File: config.mk
export PLATFORM = asap7
export DESIGN_NAME = ps2_key_controller
export DESIGN_NICKNAME = d
export VERILOG_FILES = /design/src/rtl/ps2_key_controller.sv
export SDC_FILE = /design/constraint.sdc
export NUM_CORES = 1
export LEC_CHECK = 0
export BUFFER_PORTS_ARGS = -buffer_cell BUFx4_ASAP7_75t_R
export CORE_AREA = 0.5 0.5 13.6 9.9
export CORNER = BC
export CTS_BUF_LIST = BUFx2_ASAP7_75t_R
export CTS_CLUSTER_SIZE = 12
export DETAILED_ROUTE_END_ITERATION = 12
export DIE_AREA = 0 0 14.1 10.4
export GPL_TIMING_DRIVEN = 0
export PLACE_DENSITY = 0.65
export REMOVE_ABC_BUFFERS = 1
export SYNTH_ARGS = -nofsm -noshare
export SYNTH_HDL_FRONTEND = slang
export SYNTH_SLANG_ARGS = --single-unit
File: constraint.sdc
# times in ps, capacitances in fF
create_clock -name clk_50m -period 866 [get_ports clk_50m]
set_input_delay 173.2 -clock clk_50m [delete_from_list [all_inputs] [get_ports clk_50m]]
set_output_delay 173.2 -clock clk_50m [all_outputs]
set_load 0.5 [all_outputs]
File: src/rtl/ps2_key_controller.sv
// PS/2 keyboard front end for the tank game: frame receiver, scan-code prefix
// decoder and per-player one-hot button arbiter.
module ps2_key_controller #(
  parameter int TIMEOUT_CYCLES = 50000
) (
  input  logic       clk_50m,
  input  logic       rst,
  input  logic       kclk,
  input  logic       kdata,
  output logic [4:0] player1_btns,
  output logic [4:0] player2_btns,
  output logic       frame_err
);

  localparam logic [1:0] IDLE   = 2'd0;
  localparam logic [1:0] DATA   = 2'd1;
  localparam logic [1:0] PARITY = 2'd2;
  localparam logic [1:0] STOP   = 2'd3;

  localparam logic [1:0] D_IDLE      = 2'd0;
  localparam logic [1:0] D_EXT       = 2'd1;
  localparam logic [1:0] D_BREAK     = 2'd2;
  localparam logic [1:0] D_EXT_BREAK = 2'd3;

  localparam int CW = (TIMEOUT_CYCLES > 2) ? $clog2(TIMEOUT_CYCLES) : 1;
  localparam logic [CW-1:0] TO_LAST = CW'(TIMEOUT_CYCLES - 1);

  logic          kclk_s1, kclk_s2, kclk_prev, kdata_s1, kdata_s2;
  logic          kclk_fall;
  logic [1:0]    rx_state;
  logic [2:0]    bit_cnt;
  logic [7:0]    shift;
  logic          par_bit;
  logic [CW-1:0] to_cnt;
  logic          byte_valid;
  logic          timeout_hit;

  logic [1:0]    dstate, dstate_next;
  logic [9:0]    held, held_next;
  logic          last1_v, last1_v_next, last2_v, last2_v_next;
  logic [2:0]    last1, last1_next, last2, last2_next;
  logic          make_ev, brk_ev;
  logic [4:0]    key;

  always_ff @(posedge clk_50m or posedge rst) begin
    if (rst) begin
      kclk_s1   <= 1'b1;
      kclk_s2   <= 1'b1;
      kclk_prev <= 1'b1;
      kdata_s1  <= 1'b1;
      kdata_s2  <= 1'b1;
    end else begin
      kclk_s1   <= kclk;
      kclk_s2   <= kclk_s1;
      kclk_prev <= kclk_s2;
      kdata_s1  <= kdata;
      kdata_s2  <= kdata_s1;
    end
  end

  assign kclk_fall = kclk_prev & ~kclk_s2;

  // An edge always restarts the timeout count, so a late edge beats the timeout.
  always_ff @(posedge clk_50m or posedge rst) begin
    if (rst) begin
      rx_state    <= IDLE;
      bit_cnt     <= 3'd0;
      shift       <= 8'd0;
      par_bit     <= 1'b0;
      to_cnt      <= '0;
      byte_valid  <= 1'b0;
      frame_err   <= 1'b0;
      timeout_hit <= 1'b0;
    end else begin
      byte_valid  <= 1'b0;
      frame_err   <= 1'b0;
      timeout_hit <= 1'b0;
      if (kclk_fall) begin
        to_cnt <= '0;
        case (rx_state)
          IDLE: begin
            if (!kdata_s2) begin
              rx_state <= DATA;
              bit_cnt  <= 3'd0;
            end
          end
          DATA: begin
            shift   <= {kdata_s2, shift[7:1]};
            bit_cnt <= bit_cnt + 3'd1;
            if (bit_cnt == 3'd7) rx_state <= PARITY;
          end
          PARITY: begin
            par_bit  <= kdata_s2;
            rx_state <= STOP;
          end
          default: begin
            rx_state <= IDLE;
            if (kdata_s2 && (^{shift, par_bit})) byte_valid <= 1'b1;
            else frame_err <= 1'b1;
          end
        endcase
      end else if (rx_state == IDLE) begin
        to_cnt <= '0;
      end else if (to_cnt == TO_LAST) begin
        rx_state    <= IDLE;
        to_cnt      <= '0;
        frame_err   <= 1'b1;
        timeout_hit <= 1'b1;
      end else begin
        to_cnt <= to_cnt + 1'b1;
      end
    end
  end

  // Returns {valid, index}; indices 0-4 belong to player 1, 5-9 to player 2.
  function automatic logic [4:0] map_key(input logic [7:0] code);
    case (code)
      8'h1D:   return {1'b1, 4'd0};
      8'h1B:   return {1'b1, 4'd1};
      8'h1C:   return {1'b1, 4'd2};
      8'h23:   return {1'b1, 4'd3};
      8'h29:   return {1'b1, 4'd4};
      8'h43:   return {1'b1, 4'd5};
      8'h42:   return {1'b1, 4'd6};
      8'h3B:   return {1'b1, 4'd7};
      8'h4B:   return {1'b1, 4'd8};
      8'h5A:   return {1'b1, 4'd9};
      default: return 5'd0;
    endcase
  endfunction

  function automatic logic [4:0] arbitrate(input logic [4:0] h, input logic lv,
                                           input logic [2:0] li);
    logic [4:0] r;
    r = 5'd0;
    if (lv && h[li]) begin
      r[li] = 1'b1;
    end else begin
      for (int i = 4; i >= 0; i--)
        if (h[i]) r = 5'b00001 << i;
    end
    return r;
  endfunction

  always_comb begin
    dstate_next = dstate;
    make_ev     = 1'b0;
    brk_ev      = 1'b0;
    if (timeout_hit) begin
      dstate_next = D_IDLE;
    end else if (byte_valid) begin
      if (shift == 8'hE0) begin
        dstate_next = (dstate == D_IDLE) ? D_EXT : D_IDLE;
      end else if (shift == 8'hF0) begin
        case (dstate)
          D_IDLE:  dstate_next = D_BREAK;
          D_EXT:   dstate_next = D_EXT_BREAK;
          default: dstate_next = D_IDLE;
        endcase
      end else begin
        make_ev     = (dstate == D_IDLE);
        brk_ev      = (dstate == D_BREAK);
        dstate_next = D_IDLE;
      end
    end
  end

  // Outputs are computed from the next held/last values so they register one
  // cycle after byte_valid rather than two.
  always_comb begin
    key          = map_key(shift);
    held_next    = held;
    last1_v_next = last1_v;
    last1_next   = last1;
    last2_v_next = last2_v;
    last2_next   = last2;
    if (key[4] && make_ev) begin
      held_next[key[3:0]] = 1'b1;
      if (key[3:0] < 4'd5) begin
        last1_v_next = 1'b1;
        last1_next   = key[2:0];
      end else begin
        last2_v_next = 1'b1;
        last2_next   = 3'(key[3:0] - 4'd5);
      end
    end
    if (key[4] && brk_ev) held_next[key[3:0]] = 1'b0;
  end

  always_ff @(posedge clk_50m or posedge rst) begin
    if (rst) begin
      dstate       <= D_IDLE;
      held         <= 10'd0;
      last1_v      <= 1'b0;
      last1        <= 3'd0;
      last2_v      <= 1'b0;
      last2        <= 3'd0;
      player1_btns <= 5'd0;
      player2_btns <= 5'd0;
    end else begin
      dstate       <= dstate_next;
      held         <= held_next;
      last1_v      <= last1_v_next;
      last1        <= last1_next;
      last2_v      <= last2_v_next;
      last2        <= last2_next;
      player1_btns <= arbitrate(held_next[4:0], last1_v_next, last1_next);
      player2_btns <= arbitrate(held_next[9:5], last2_v_next, last2_next);
    end
  end

endmodule

==> impl_metrics.json, run 1 <==
{
  "cts_tree": "done",
  "m4_length_um": 81,
  "core_area_um2": 119.5,
  "ant_nets": 0,
  "switchingPower_uw": 124.4,
  "grt.total_usage_pct": 8.923,
  "fin_tns_setup_ps": 0,
  "place_area_um2": 64.04,
  "grt.overflow.total": 0,
  "p_sw_share_pct": 41.86,
  "ctsLongestPathBuffers": 2,
  "fin_ws_ps": 478.3,
  "start_util_pct": 49.18,
  "ir_drop_v": 0.001516,
  "ys_async_sr_fraction_pct": 100.0,
  "setup_viol": 0,
  "period_needed_ps": 387.7,
  "crit_fanout": 14,
  "synth.most_common_cell": "DFFASRHQNx1",
  "wl_m3_um": 447,
  "routedLengthm2_um": 452,
  "nets": 491,
  "path_clk_slew_ps": 24,
  "portBuffers": 14,
  "hpwl_um": 744,
  "synth_common_cells": "68 x DFFASRHQNx1, 48 x INVx1, 32 x AND3x1, 32 x NAND2x1, 23 x OR3x1",
  "powerDensity_mw_per_mm2": 4572,
  "cts_setup_buffers": 0,
  "syn_avg_cell_area_um2": 0.1433,
  "clk_latency_ps": 47,
  "wirelength_um": 997,
  "fin_skew_ps": 3.742,
  "pwr-share-comb_pct": 39.8,
  "grt_pass1_vias": 3559,
  "ys_seq_elements": 68,
  "gp_congestion": 0.5528,
  "worstPathArrival_ps": 421,
  "drt_first_pass_iters": 3,
  "final_util_pct": 54.41,
  "cp_top_family": "compound AO/OA/AOI/OAI gates",
  "route.vias.total": 3970,
  "cts-root-buf": "BUFx2",
  "avgRoutedWirePerCell_um": 1.787,
  "hold_viol": 0,
  "pin_count": 15,
  "clkPwrFrac_pct": 19.2,
  "critPathSlowestCell": "DFFASRHQNx1",
  "rows": 34,
  "holdWs_ps": 31.16,
  "die-area_um2": 146.6,
  "cts.htree.levels": 3,
  "drv_slew": 0,
  "cp-start-kind": "register",
  "synth.distinct_cells": 47,
  "synth-main-ff-cell": "DFFASRHQNx1",
  "cts_resized": 0,
  "cts_made_buffers": 9,
  "grt_pass1_wl_mm": 1.695,
  "crit_type": "register to register",
  "path_buf_inv": 0,
  "drtIter0Drc": 106,
  "design_area_um2": 65.00,
  "required_ps": 899,
  "hold_path_class": "register to register",
  "drv_cap": 0,
  "drive_above_1_share_pct": 25.51,
  "worst_pin_slew_ps": 92.64,
  "grt_start_max_net_pins": 27,
  "cts_sinks": 68,
  "cp-end-kind": "register",
  "status": "finished, final reports clean",
  "power_frac_seq_pct": 41.0,
  "maxSlewHeadroom_pct": 71.05,
  "fmax_ghz": 2.579,
  "p_leak_nw": 32.96,
  "die_w_um": 14.10,
  "pre_cts_slack_ps": 487.7,
  "synth.top_cell.area_share_pct": 43.87,
  "diodes": 0,
  "syn2layout_area_growth_pct": 10.62,
  "timing.final.crit_share_pct": 44.77,
  "syn-cell-area_um2": 58.76,
  "via_per_inst": 7.115,
  "syn_inst": 410,
  "hold_buffers": 0,
  "internal_power_uw": 172.7,
  "ys_warn_count": 1,
  "die_h_um": 10.40,
  "slowest_delay_ps": 82,
  "path_cells": "NOR2x1 > AND5x1 > AO21x1 > AO21x2 > OA21x2 > OR4x1 > OA211x2 > AO32x1 > OR3x2 > NAND2x2 > AO32x2",
  "synth_top_cell_by_area": "DFFASRHQNx1",
  "ys_seq_area_share_pct": 43.87,
  "rsz0062_at_grt": "no",
  "drc": 0,
  "synthTopCellsByArea": "DFFASRHQNx1 44%, AND3x1 4.8%, NAND2x1 4.8%"
}
[logic make-up after synthesis]
group | after synthesis | synth area share (%)
DFF | 68 | 43.87
and+or+nand+nor | 172 | 28.11
buffers and inverters | 72 | 7.246
xor gates and xnor gates | 11 | 3.027
other | 1 | 0.07444
AOI/OAI and AO/OA | 86 | 17.67
[power by group through the flow]
stage	registers, mW	clock network [mW]	logic, mW
floorplan	0.121	0	0.108
global placement	0.124	0	0.116
detailed placement	0.124	0	0.118
CTS	0.121	0.0583	0.118
global route	0.123	0.0613	0.123
finish	0.122	0.0571	0.118
[cell type report]
class	count	area (um2)
flip-flops and latches	68	25.78
clock inverters	5	0.3062
tie cells	68	2.974
well taps	68	1.983
multi-input cells	269	28.68
repair buffers	16	2.070
fillers	633	54.47
inverters	55	2.552
clock buffers	9	0.6561
[metal layers]
metal / track usage (%) / vias up
M6: 0 / 0
M2: 25.20 / 2246
M1: - / 1498
M4: 2.492 / 23
M7: 0 / -
M3: 14.86 / 201
M5: 1.968 / 2
[worst register-to-register path: stages (launching register included)]
cell	delay, ps
DFFASRHQNx1	82
NOR2x1	32
AND5x1	27
AO21x1	22
AO21x2	27
OA21x2	29
OR4x1	37
OA211x2	30
AO32x1	27
OR3x2	28
NAND2x2	12
AO32x2	22
[state kept, by name (all words and copies together) (netlist names)]
| name | flops |
|---|---|
| timeout_hit | 1 |
| last2_v | 1 |
| kdata_s2 | 1 |
| kclk_s1 | 1 |
| bit_cnt | 3 |
| kclk_s2 | 1 |
| dstate | 2 |
| to_cnt | 16 |
| last1_v | 1 |
| last2 | 3 |
| shift | 8 |
| kclk_prev | 1 |
| player2_btns | 5 |
| rx_state | 2 |
| byte_valid | 1 |
| kdata_s1 | 1 |
| last1 | 3 |
| par_bit | 1 |
| frame_err | 1 |
| held | 10 |
| player1_btns | 5 |
[stage by stage]
step,instances,total power [mW]
floorplan,460,0.2283
global placement,542,0.2394
detailed placement,544,0.2419
CTS,558,0.2980
global route,558,0.3076
finish,558,0.2971
[path summary, 6_finish.rpt]
check,from,to,slack [ps],cells after the start
max in group asynchronous,rst,held[2]$_DFF_PP0_,646,4
hold reg to reg,kclk_s1$_DFF_PP1_,kclk_s2$_DFF_PP1_,31,1
min in group asynchronous,rst,shift[2]$_DFFE_PP0P_,142,2
hold / removal,kclk_s1$_DFF_PP1_,kclk_s2$_DFF_PP1_,31,1
setup / recovery,shift[2]$_DFFE_PP0P_,player1_btns[3]$_DFF_PP0_,478,11
setup reg to reg,shift[2]$_DFFE_PP0P_,player1_btns[3]$_DFF_PP0_,478,11
[layout by cell type, fill, tap and decap left out, types with 9 or more instances in the layout]
| cell type | count |
|---|---|
| TIEHIx1 | 68 |
| INVx2 | 10 |
| BUFx2 | 9 |
| DFFASRHQNx1 | 68 |
| AO21x1 | 16 |
| AND2x2 | 16 |
| OAI21x1 | 13 |
| INVx1 | 47 |
| AND4x1 | 17 |
| OA21x2 | 16 |
| OR2x2 | 10 |
| OR3x1 | 23 |
| BUFx4 | 14 |
| NAND2x1 | 32 |
| NOR2x1 | 12 |
| AND3x1 | 32 |
No activity file was read; power rests on OpenSTA's default activity.
==> inputs of run 2 (changes only) <==
--- a/config.mk
+++ b/config.mk
@@ -5,13 +5,14 @@
 export SDC_FILE = /design/constraint.sdc
 export NUM_CORES = 1
 export LEC_CHECK = 0
+export ABC_AREA = 1
 export BUFFER_PORTS_ARGS = -buffer_cell BUFx4_ASAP7_75t_R
-export CORE_AREA = 0.5 0.5 13.6 9.9
+export CORE_AREA = 0.5 0.5 14.4 10.5
 export CORNER = BC
 export CTS_BUF_LIST = BUFx2_ASAP7_75t_R
 export CTS_CLUSTER_SIZE = 12
 export DETAILED_ROUTE_END_ITERATION = 12
-export DIE_AREA = 0 0 14.1 10.4
+export DIE_AREA = 0 0 14.9 11
 export GPL_TIMING_DRIVEN = 0
 export PLACE_DENSITY = 0.65
 export REMOVE_ABC_BUFFERS = 1
==> constraint.sdc (replaced) <==
# times in ps, capacitances in fF
create_clock -name clk_50m -period 360 [get_ports clk_50m]
set_input_delay 72 -clock clk_50m [delete_from_list [all_inputs] [get_ports clk_50m]]
set_output_delay 72 -clock clk_50m [all_outputs]
set_load 0.5 [all_outputs]
==> run 2 against run 1 <==
Global-route usage shrank 0.55 points. Clock power grew to 2.7 times the previous value. Cell area is 17% higher. Maximum frequency rose by 12%. Largest power group is now combinational logic.
==> impl_metrics.json, run 2 <==
{
  "fmax_ghz": 2.879,
  "rows": 36,
  "die_h_um": 11,
  "drv_cap": 0,
  "fin_skew_ps": 4.127,
  "final_util_pct": 56.56,
  "core_area_um2": 134.4,
  "synth.most_common_cell": "INVx1",
  "yosys.area_share.simple_pct": 34.59,
  "cts_sinks": 68,
  "status": "finished, final reports clean",
  "worstPathArrival_ps": 381,
  "finalPower_uw": 867.5,
  "period_needed_ps": 347.3,
  "synth_compound_area_share_pct": 15.25,
  "ys_warn_count": 1,
  "synth.top_cell.area_share_pct": 38.68,
  "ff2ff_path_depth": 19,
  "largestRegisters": "to_cnt (16), held (10), shift (8)",
  "hpwl_um": 787.4,
  "wl_m3_um": 492,
  "worst_pin_slew_ps": 112.9,
  "drtIter0Drc": 135,
  "syn2layout_area_growth_pct": 14.05,
  "top_register": "to_cnt",
  "die_w_um": 14.90,
  "cts_tree": "done",
  "switchingPower_uw": 372.1,
  "ys_seq_elements": 68,
  "cts-root-buf": "BUFx2",
  "timing.rr.end": "player2_btns[4]$_DFF_PP0_",
  "powerDensity_mw_per_mm2": 11410,
  "grt_pass1_wl_mm": 1.789,
  "crit_type": "register to register",
  "start_util_pct": 49.60,
  "drc": 0,
  "cp-endpoint": "player2_btns[4]$_DFF_PP0_",
  "synth-main-ff-cell": "DFFASRHQNx1",
  "ys_async_sr_fraction_pct": 100.0,
  "hold_path_class": "primary input to register",
  "cp-start-kind": "register",
  "synth_top_cell_by_area": "DFFASRHQNx1",
  "ys_seq_area_share_pct": 38.68,
  "drv_slew": 0,
  "grt_pass1_vias": 3858,
  "synthAdderAreaFrac_pct": 0,
  "grt.overflow.total": 0,
  "pwr-share-comb_pct": 50.8,
  "hold_viol": 0,
  "via_per_inst": 6.313,
  "grt_start_max_net_pins": 41,
  "maxSlewHeadroom_pct": 64.70,
  "drive_above_1_share_pct": 22.71,
  "syn_inst": 508,
  "crit_fanout": 8,
  "timing.final.crit_share_pct": 96.47,
  "synth-xor-area-share_pct": 1.925,
  "largest_register_ffs": 16,
  "cp-end-kind": "register",
  "r2r_slack_ps": 13,
  "most-common-layout-cells": "88 x INVx1, 68 x DFFASRHQNx1, 68 x TIEHIx1, 62 x NAND2x1, 56 x NOR2x1",
  "route.vias.total": 4375,
  "routedLengthm2_um": 506,
  "syn-cell-area_um2": 66.65,
  "clk_latency_ps": 47,
  "ant_nets": 0,
  "synth.distinct_cells": 35,
  "rr_startpoint": "shift[2]$_DFFE_PP0P_",
  "cts.htree.levels": 3,
  "synth_common_cells": "89 x INVx1, 68 x DFFASRHQNx1, 62 x NAND2x1",
  "pin_count": 15,
  "holdWs_ps": 26.63,
  "p_sw_share_pct": 42.90,
  "grt.total_usage_pct": 8.369,
  "place_area_um2": 71.68,
  "fin_ws_ps": 12.71,
  "pre_cts_slack_ps": -44.96,
  "drt_first_pass_iters": 4,
  "m4_length_um": 62,
  "setup_viol": 0,
  "path_clk_slew_ps": 25,
  "power_frac_seq_pct": 31.3,
  "layout_commonest_cell": "INVx1",
  "ir_drop_v": 0.006166,
  "synthTopCellsByArea": "DFFASRHQNx1 39%, NAND2x1 8.1%, NOR2x1 7.4%",
  "ctsLongestPathBuffers": 2,
  "syn_avg_cell_area_um2": 0.1312,
  "nets": 620,
  "synth_comb_area_leader": "simple AND/OR/NAND/NOR gates",
  "internal_power_uw": 495.4,
  "clkPwrFrac_pct": 17.8,
  "startpoint": "shift[2]$_DFFE_PP0P_",
  "diodes": 0,
  "avgRoutedWirePerCell_um": 1.550,
  "die-area_um2": 163.9,
  "required_ps": 394,
  "p_leak_nw": 41.75,
  "gp_congestion": 0.5431,
  "design_area_um2": 76.01,
  "cts_made_buffers": 9,
  "wirelength_mm": 1.074,
  "portBuffers": 14
}
## run 2: kinds of logic after synthesis
group	after synthesis
simple gates	225
buf+inv	113
compound gates	93
flops	68
xor+xnor	8
other cells	1
## run 2: final cells by class
type                    instances  area [um2]
fillers                       723       58.36
clock inverters                 4      0.3062
multi-input cells             326       34.50
flip-flops and latches         68       25.78
well taps                      72       2.100
inverters                      98       4.578
repair buffers                 45       4.899
clock buffers                  12      0.8748
tie cells                      68       2.974
## run 2: per-stage QoR
stage	cells	setup TNS, ps
final	693	0
after global routing	693	-13.32
after CTS	683	0
after detailed placement	647	-333.9
after global placement	646	-300.5
after floorplan	560	-55.19
## run 2: worst min-delay path by stage
stage / from / endpoint / slack (ps) / cells after the start
after floorplan: kclk_s1$_DFF_PP1_ / kclk_s2$_DFF_PP1_ / 31 / 1
after global placement: kclk_s1$_DFF_PP1_ / kclk_s2$_DFF_PP1_ / 31 / 1
after detailed placement: kclk_s1$_DFF_PP1_ / kclk_s2$_DFF_PP1_ / 31 / 1
after CTS: kclk / kclk_s1$_DFF_PP1_ / 24 / 1
after global routing: kclk / kclk_s1$_DFF_PP1_ / 21 / 1
final: kclk / kclk_s1$_DFF_PP1_ / 27 / 1
## run 2: power groups by stage
stage               sequential (mW)  clock, mW  combinational, mW
finish                        0.272      0.155              0.441
global route                  0.276      0.167              0.459
CTS                           0.277      0.158              0.424
detailed placement            0.318          0              0.344
global placement              0.318          0              0.339
floorplan                     0.310          0              0.319
## run 2: critical path, stage by stage, from the launching register on
cell,delay (ps)
DFFASRHQNx1,55
BUFx3,22
INVx5,6
NOR2x2,10
NAND2x2,20
NOR2x2,14
NOR2x2,11
AND2x4,19
INVx5,8
OAI21x1,8
NAND2x2,18
NAND2x2,17
NAND2x1,20
NAND2x2,19
NOR2x1,11
OAI21x1,15
NAND2x1,10
OAI21x1,22
INVx1,12
OAI21x1,11
## run 2: repair_timing
| item | 4_1_cts | 5_1_grt |
|---|---|---|
| setup buffers | 20 | 10 |
| hold buffers | 0 | 0 |
| endpoints found under the setup margin | 10 | 9 |
| cloned | 0 | 0 |
| pin swaps | 2 | 4 |
| gates resized for setup | 0 | 0 |
## run 2: layer usage
metal	track usage, %	share of wire, %
M2	22.44	47
M3	14.80	46
M4	2.336	5.8
M5	1.782	1.3
M6	0	0
M7	0	0
==> inputs of run 3 (changes only) <==
--- a/config.mk
+++ b/config.mk
@@ -7,12 +7,12 @@
 export LEC_CHECK = 0
 export ABC_AREA = 1
 export BUFFER_PORTS_ARGS = -buffer_cell BUFx4_ASAP7_75t_R
-export CORE_AREA = 0.5 0.5 14.4 10.5
+export CORE_AREA = 0.5 0.5 12.2 12.4
 export CORNER = BC
 export CTS_BUF_LIST = BUFx2_ASAP7_75t_R
 export CTS_CLUSTER_SIZE = 12
 export DETAILED_ROUTE_END_ITERATION = 12
-export DIE_AREA = 0 0 14.9 11
+export DIE_AREA = 0 0 12.7 12.9
 export GPL_TIMING_DRIVEN = 0
 export PLACE_DENSITY = 0.65
 export REMOVE_ABC_BUFFERS = 1
==> run 3 against run 2 <==
Global-route usage down 0.050 points. Critical path depth unchanged. Setup slack better by 9.4 ps. Sequential share of layout area up 0.12 points. Non-clock buffer count down 6. Count of clock-buffer cells in the layout down 2. Register-to-register slack better by 9 ps. Combinational power about the same. Sequential power down 2%. Clock skew up 0.11 ps. Largest power group unchanged. Highest routed layer unchanged.
==> impl_metrics.json, run 3 (synthesis results as in run 2) <==
{
  "hold_viol": 0,
  "crit_type": "register to register",
  "ff2ff_path_depth": 19,
  "cts.htree.levels": 3,
  "drv_cap": 0,
  "m4_length_um": 36,
  "drc": 0,
  "cp-start-kind": "register",
  "drtIter0Drc": 82,
  "rows": 43,
  "worstHoldPathCells": 1,
  "die-area_um2": 163.8,
  "gp_congestion": 0.5055,
  "via_per_inst": 6.010,
  "die_w_um": 12.70,
  "top_register": "to_cnt",
  "route.vias.total": 4213,
  "placed_cells": 661,
  "cts_tree": "done",
  "pin_count": 15,
  "rsz0062_at_grt": "no",
  "ir_drop_v": 0.004584,
  "status": "finished, final reports clean",
  "grt_pass1_vias": 4014,
  "ant_nets": 0,
  "grt.overflow.total": 0,
  "die_h_um": 12.90,
  "most-common-layout-cells": "88 x INVx1, 68 x DFFASRHQNx1, 68 x TIEHIx1, 62 x NAND2x1, 56 x NOR2x1",
  "hold_buffers": 0,
  "core_area_um2": 134.8,
  "layout_commonest_cell": "INVx1",
  "cts_sinks": 68,
  "critPathSlowestCell": "DFFASRHQNx1",
  "diodes": 0,
  "cts-root-buf": "BUFx2",
  "final_cells": 701,
  "portBuffers": 14,
  "syn2layout_area_growth_pct": 13.65,
  "grt.total_usage_pct": 8.319,
  "cp-end-kind": "register",
  "grt_start_max_net_pins": 38,
  "hpwl_um": 752.4,
  "holdCritStartpoint": "kclk",
  "largestRegisters": "to_cnt (16), held (10), shift (8)",
  "period_needed_ps": 337.8,
  "fmax_ghz": 2.960,
  "hold_path_class": "primary input to register",
  "drv_slew": 0,
  "worst_pin_slew_ps": 109.9,
  "startpoint": "shift[4]$_DFFE_PP0P_",
  "routedLengthm2_um": 399,
  "clk_latency_ps": 48,
  "cts_made_buffers": 9,
  "p_leak_nw": 40.53,
  "setup_viol": 0,
  "fillers": 763,
  "crit_fanout": 6,
  "path_cells": "BUFx3 > INVx2 > NOR2x2 > NAND2x2 > NOR2x2 > NOR2x1 > AND2x4 > INVx5 > OAI21x1 > NAND2x2 > BUFx6f > NOR2x2 > OAI21x1 > NOR2x1 > NAND3x1 > NAND2x1 > OAI21x1 > NAND2x1 > NAND2x1",
  "grt_pass1_wl_mm": 1.766,
  "nets": 614,
  "timing.final.crit_share_pct": 93.85,
  "avgRoutedWirePerCell_um": 1.417,
  "pre_cts_slack_ps": -38.90,
  "rr_startpoint": "shift[4]$_DFFE_PP0P_",
  "ctsLongestPathBuffers": 2,
  "wirelength_um": 993,
  "drt_first_pass_iters": 3,
  "largest_register_ffs": 16,
  "fin_ws_ps": 22.16,
  "fin_skew_ps": 4.233,
  "required_ps": 395,
  "path_clk_slew_ps": 27,
  "start_util_pct": 49.44,
  "worstPathArrival_ps": 373,
  "drive_above_1_share_pct": 21.95,
  "maxSlewHeadroom_pct": 65.67,
  "powerDensity_mw_per_mm2": 11420,
  "slowest_delay_ps": 47,
  "wl_m3_um": 533,
  "fin_tns_setup_ps": 0,
  "highest_layer": "M5"
}
==> run 3: layout make-up <==
| cell class | count | area (um2) | area share, % |
|---|---|---|---|
| tap | 86 | 2.508 | 3.311 |
| multi-input combinational | 326 | 34.50 | 45.54 |
| tie | 68 | 2.974 | 3.927 |
| clock buffer | 10 | 0.7290 | 0.9625 |
| clock inverter | 6 | 0.4811 | 0.6352 |
| sequential | 68 | 25.78 | 34.03 |
| inverter | 98 | 4.578 | 6.044 |
| timing repair buffer | 39 | 4.199 | 5.544 |
==> run 3: final timing paths <==
kind / end / slack (ps)
max: player1_btns[3]$_DFF_PP0_ / 22
min: kclk_s1$_DFF_PP1_ / 26
max reg2reg: player1_btns[3]$_DFF_PP0_ / 22
min reg2reg: kclk_s2$_DFF_PP1_ / 29
max in group asynchronous: kclk_s2$_DFF_PP1_ / 228
min in group asynchronous: held[5]$_DFF_PP0_ / 48
==> run 3: critical path: cells and delay by family, from the launching register on <==
kind | cells | cell delay, ps
buffers and inverters | 4 | 56
AND/OR/NAND/NOR | 12 | 158
flip-flops | 1 | 47
AO/OA/AOI/OAI | 3 | 57
==> run 3: per-layer routing <==
layer  vias to the layer above  global-route usage (%)
M1                        1720                       -
M2                        2372                   18.02
M3                         101                   17.73
M4                          20                   1.696
M5                           0                   3.111
M6                           0                       0
M7                           -                       0
==> run 3: report_power, final <==
group	internal (mW)	leakage (nW)	switching (mW)
Clock	0.0467	0.777	0.110
Sequential	0.234	7.00	0.0320
Combinational	0.211	32.8	0.231
==> run 3: per-stage QoR <==
stage | instance area (um2) | util, % | hold slack [ps] | total power, mW
4_1_cts | 74.90 | 55.57 | 22.44 | 0.8531
6_report | 75.74 | 56.19 | 25.56 | 0.8650
5_1_grt | 75.74 | 56.19 | 20.01 | 0.9025
3_5_place_dp | 72.08 | 53.48 | 31.79 | 0.6623
3_3_place_gp | 71.75 | 53.23 | 31.31 | 0.6577
2_1_floorplan | 67.81 | - | 30.83 | 0.6290
==> run 3: what timing repair did <==
item | in CTS | in global routing
endpoints found under the setup margin | 10 | 9
gates cloned | 0 | 0
setup buffers | 15 | 9
gates resized for setup | 0 | 0
pin swaps | 3 | 2
